==> src/rtl/if_stage_pkg.sv <==
// Shared pipeline definitions for the instruction-fetch stage.
package if_stage_pkg;

    typedef enum logic [1:0] {
        BUSCA   = 2'd0,
        ESPERA  = 2'd1,
        ENTREGA = 2'd2
    } estado_t;

    localparam logic [31:0] NOP              = 32'h0000_0000;
    localparam logic [31:0] RESET_PC_DEFAULT = 32'h0000_0000;

endpackage

==> src/rtl/if_stage.sv <==
// Instruction fetch: owns the PC, fetches over a req/rsp handshake and
// presents one instruction (or a NOP bubble) to the IF/ID register.
module if_stage
    import if_stage_pkg::*;
#(
    parameter logic [31:0] RESET_PC = RESET_PC_DEFAULT
) (
    input  logic        clock,
    input  logic        reset,
    input  logic        stall,
    input  logic        desvio,
    input  logic [31:0] desvio_alvo,
    output logic        imem_req,
    output logic [31:0] imem_addr,
    input  logic        imem_ready,
    input  logic        imem_rvalid,
    input  logic [31:0] imem_rdata,
    output logic [31:0] pc_plus4_if,
    output logic [31:0] instrucao_if
);

    estado_t     estado, estado_n;
    logic [31:0] pc, pc_n;
    logic [31:0] buffer, buffer_n;
    logic        descarta, descarta_n;
    logic [31:0] alvo;

    assign alvo = {desvio_alvo[31:2], 2'b00};

    always_ff @(posedge clock) begin
        if (reset) begin
            estado   <= BUSCA;
            pc       <= RESET_PC;
            buffer   <= NOP;
            descarta <= 1'b0;
        end else begin
            estado   <= estado_n;
            pc       <= pc_n;
            buffer   <= buffer_n;
            descarta <= descarta_n;
        end
    end

    // Next state; descarta marks an in-flight response that belongs to a stale PC.
    always_comb begin
        estado_n   = estado;
        pc_n       = pc;
        buffer_n   = buffer;
        descarta_n = descarta;
        unique case (estado)
            BUSCA: begin
                if (desvio) pc_n = alvo;
                if (imem_ready) begin
                    estado_n   = ESPERA;
                    descarta_n = desvio;
                end
            end
            ESPERA: begin
                if (imem_rvalid) begin
                    descarta_n = 1'b0;
                    if (desvio) pc_n = alvo;
                    if (descarta || desvio) begin
                        estado_n = BUSCA;
                    end else begin
                        buffer_n = imem_rdata;
                        estado_n = ENTREGA;
                    end
                end else if (desvio) begin
                    pc_n       = alvo;
                    descarta_n = 1'b1;
                end
            end
            ENTREGA: begin
                if (desvio) begin
                    pc_n     = alvo;
                    estado_n = BUSCA;
                end else if (!stall) begin
                    pc_n     = pc + 32'd4;
                    estado_n = BUSCA;
                end
            end
            default: estado_n = BUSCA;
        endcase
    end

    // Outputs decode directly from the current state.
    always_comb begin
        imem_req     = (estado == BUSCA) && !reset;
        imem_addr    = pc;
        instrucao_if = NOP;
        pc_plus4_if  = 32'h0;
        if (estado == ENTREGA) begin
            instrucao_if = buffer;
            pc_plus4_if  = pc + 32'd4;
        end
    end

endmodule

==> config.mk <==
export PLATFORM = asap7
export DESIGN_NAME = if_stage
export DESIGN_NICKNAME = d
export VERILOG_FILES = /design/src/rtl/if_stage_pkg.sv /design/src/rtl/if_stage.sv
export SDC_FILE = /design/constraint.sdc
export NUM_CORES = 1
export LEC_CHECK = 0
export ABC_AREA = 1
export BUFFER_PORTS_ARGS = -buffer_cell BUFx2_ASAP7_75t_R
export CAP_MARGIN = 25
export CORE_MARGIN = 0.5
export CORE_UTILIZATION = 49
export CORNER = WC
export DETAILED_ROUTE_END_ITERATION = 12
export GPL_TIMING_DRIVEN = 0
export PLACE_DENSITY = 0.77
export SLEW_MARGIN = 10
export SYNTH_ARGS = -nofsm -noshare
export SYNTH_HDL_FRONTEND = slang
export SYNTH_SLANG_ARGS = --single-unit
==> constraint.sdc <==
# times in ps, capacitances in fF
create_clock -name clock -period 410 [get_ports clock]
set_clock_uncertainty 10 [all_clocks]
set_input_delay 20.5 -clock clock [delete_from_list [all_inputs] [get_ports clock]]
set_output_delay 20.5 -clock clock [all_outputs]
set_load 0.5 [all_outputs]
==> results.py <==
metrics = {
    "run_status": {
        "outcome": "finished, violations left",
        "violations": "setup timing",
    },
    "global_route": {
        "grt_first_pass_wirelength_microns": 3040,
        "grt.overflow.total": 0,
        "groute.usage.overall_pct": 14.7,
        "grt_pass1_vias": 6583,
        "grt_start_max_net_pins": 12,
    },
    "floorplanning": {
        "start_util_pct": 50.2,
        "die_x_microns": 12.6,
        "io_pins": 167,
        "dieArea_sq_um": 158,
        "die_y_microns": 12.6,
        "rows": 42,
        "core_area_sq_um": 130,
    },
    "worst_setup_path": {
        "end_kind": "output pin",
        "cp_cell_sequence": "NOR2x2 -> NAND2x2 -> NOR2x2 -> BUFx3 -> XOR2x2 -> AND2x2 -> BUFx3",
        "cp_slowest_stage_delay_ps": 96,
        "cp.required_ps": 380,
        "timing.critical_path.buf_inv": 2,
        "worstPathMaxFanout": 6,
        "start_kind": "flop",
        "criticalPathCategory": "flop to output pin",
        "crit_family": "simple AND/OR/NAND/NOR gates",
        "crit_arrival_ps": 474,
        "critPathSlowestCell": "DFFHQNx1",
    },
    "detailed_routing": {
        "finalWirelength_microns": 2090,
        "routedWlPerCell_microns": 1.96,
        "m4RoutedLength_microns": 217,
        "num_vias": 6803,
        "m2Wirelength_microns": 656,
        "ant_nets": 0,
        "routed.top_layer": "M5",
        "drc": 0,
        "drt_iter0_markers": 84,
        "viasPerCell": 6.38,
        "drt_pass1_iterations": 4,
        "m3_length_microns": 1160,
    },
    "sta": {
        "hold_ws_ps": 1.53,
        "clock.fmax_ghz": 1.98,
        "worst_slack_ps": -94.3,
        "fin_crit_ps": 504,
        "slew_violations": 0,
        "worstMarginPinSlew_ps": 95.1,
        "finalHoldViolCount": 0,
        "rsz0062_at_grt": "yes",
        "finalCritPeriodShare_pct": 123,
        "slew_headroom_pct": 70.3,
        "finalSetupViolCount": 55,
    },
    "logic_synthesis": {
        "synth-seq-cells": 65,
        "synth_comb_area_leader": "compound AO/OA/AOI/OAI gates",
        "postSynth.asyncResetShare_pct": 0,
        "netlist_top_cells_area": "DFFHQNx1 29%, AOI21x1 15%, NOR2x1 10%",
        "synth_xor_area_share_pct": 3.47,
        "ys_seq_area_share_pct": 28.9,
        "syn_avg_cell_area_sq_um": 0.120,
        "yosys.cell_types.count": 28,
        "synth_area_sq_um": 65.5,
        "synth_compound_area_share_pct": 31.6,
        "synth_ff_type": "DFFHQNx1",
        "synthCells": 547,
        "yosysWarnings": 1,
        "synthAdderAreaFrac_pct": 0,
        "synth_simple_gate_area_share_pct": 28.2,
        "synth_top_area_share_pct": 28.9,
        "synth_area_leader_cell": "DFFHQNx1",
    },
    "placed_design": {
        "io_buffers": 159,
        "postPlaceCellArea_sq_um": 79.7,
        "gp_congestion": 0.555,
        "dp_hpwl_microns": 1200,
    },
    "cts": {
        "clock_sinks": 65,
        "clock-root-buffer": "BUFx4",
        "htree_levels": 3,
        "cts_tree": "built",
        "clk_pin_slew_ps": 36,
        "clock_latency_ps": 93,
        "cts_buffers": 9,
        "cts_buffer_depth": 2,
    },
    "layout": {
        "ff_latch_area_sq_um": 19.0,
        "drive_gt1_share_pct": 64.7,
        "antenna_cells": 0,
        "mostFrequentLayoutCells": "349 x BUFx2, 84 x AOI21x1, 75 x BUFx3",
        "multi_input_area_sq_um": 44.4,
        "design_area_sq_um": 108,
        "fin_nets": 1047,
        "final_common_cell": "BUFx2",
        "syn_to_final_growth_pct": 64.3,
        "fill_cells": 463,
    },
    "power_and_ir_drop": {
        "power_switching_uw": 116,
        "sequentialPowerShare_pct": 39.2,
        "clkPwrFrac_pct": 35.0,
        "p_leak_uw": 1.60,
        "p_int_uw": 310,
        "powerDensity_nw_per_um2": 3980,
        "switching_share_pct": 27.2,
        "comb_power_share_pct": 25.9,
        "ir_drop_mv": 2.27,
    },
    "hold_path": {
        "hold_path_class": "input pin to flop",
    },
    "flow_run": {
        "maxCapViolCount": 0,
    },
}
## cells in the mapped netlist (all sizes together), types with 8 or more instances
| cell | count |
|---|---|
| AND2 | 29 |
| AND3 | 11 |
| AO21 | 31 |
| AOI21 | 84 |
| BUF | 35 |
| DFFHQN | 65 |
| INV | 49 |
| NAND2 | 53 |
| NOR2 | 80 |
| NOR3 | 8 |
| OA21 | 61 |
| OAI21 | 13 |
| XOR2 | 14 |
## worst reg2reg max path, stage delays in order (launching register included)
cell and delay, ps:
DFFHQNx1 105, NOR2x1 40, NAND2x2 42, NOR2x2 33, NAND2x2 36, INVx4 28
AOI21x1 27, BUFx3 31, BUFx6f 22, OAI21x1 13, AOI21x1 20
## per-layer routing
layer | up-vias | track usage, %
M3 | 518 | 33.2
M2 | 3552 | 28.7
M4 | 98 | 4.67
M6 | 0 | 0
M5 | 0 | 4.16
M1 | 2635 | -
M7 | - | 0
## through the flow
stage	util (%)	worst slack, ps	total power [uW]	setup TNS [ps]	instances
after floorplan	-	20.5	220	0	550
after global routing	82.5	-110	436	-3158	1066
after global placement	61.1	-37.9	241	-475	793
after CTS	76.5	-95.7	413	-2049	1012
after detailed placement	61.1	-44.0	242	-735	793
final	82.5	-94.3	428	-2327	1066
## flip-flops by register name, indices dropped and copies added, names as in the netlist
signal     count
buffer        32
imem_addr     30
estado         2
descarta       1
## logic make-up (layout without fill, tap and decap cells)
logic type,count (synthesis),count (layout)
AOI/OAI and AO/OA,192,192
xor gates and xnor gates,14,14
buffers and inverters,84,516
DFF,65,65
other,1,4
and+or+nand+nor,191,191
## power by group through the flow
| stage | combinational [uW] | sequential, uW | clock (uW) |
|---|---|---|---|
| final | 111 | 168 | 150 |
| after detailed placement | 66.9 | 175 | 0 |
| after global routing | 115 | 168 | 153 |
| after floorplan | 46.6 | 174 | 0 |
| after global placement | 66.1 | 175 | 0 |
| after CTS | 97.6 | 167 | 149 |
## worst paths after layout
path / end / from / slack (ps) / depth (start not counted)
min: imem_addr[26] / desvio_alvo[26] / 2 / 5
max: pc_plus4_if[10] / imem_addr[3] / -94 / 7
max reg2reg: imem_addr[20] / imem_addr[13] / -16 / 10
min reg2reg: buffer[17] / buffer[17] / 95 / 2
## cell type report
class                   instances  share of cell area (%)
multi-input cells             397                    41.2
clock inverters                 1                  0.0678
repair buffers                415                    30.3
well taps                      84                    2.28
clock buffers                  15                    2.22
plain buffers                  35                    3.85
repair inverters                1                  0.0542
flip-flops and latches         65                    17.6
tie cells                       4                   0.163
inverters                      49                    2.18
## timing repair
item,CTS,global route
cloned,0,3
hold endpoints to repair,65,26
resized for setup,74,97
pin swaps,37,32
hold buffers,136,26
setup buffers,67,29
setup endpoints to repair,101,107
(Power assumes the default switching activity.)
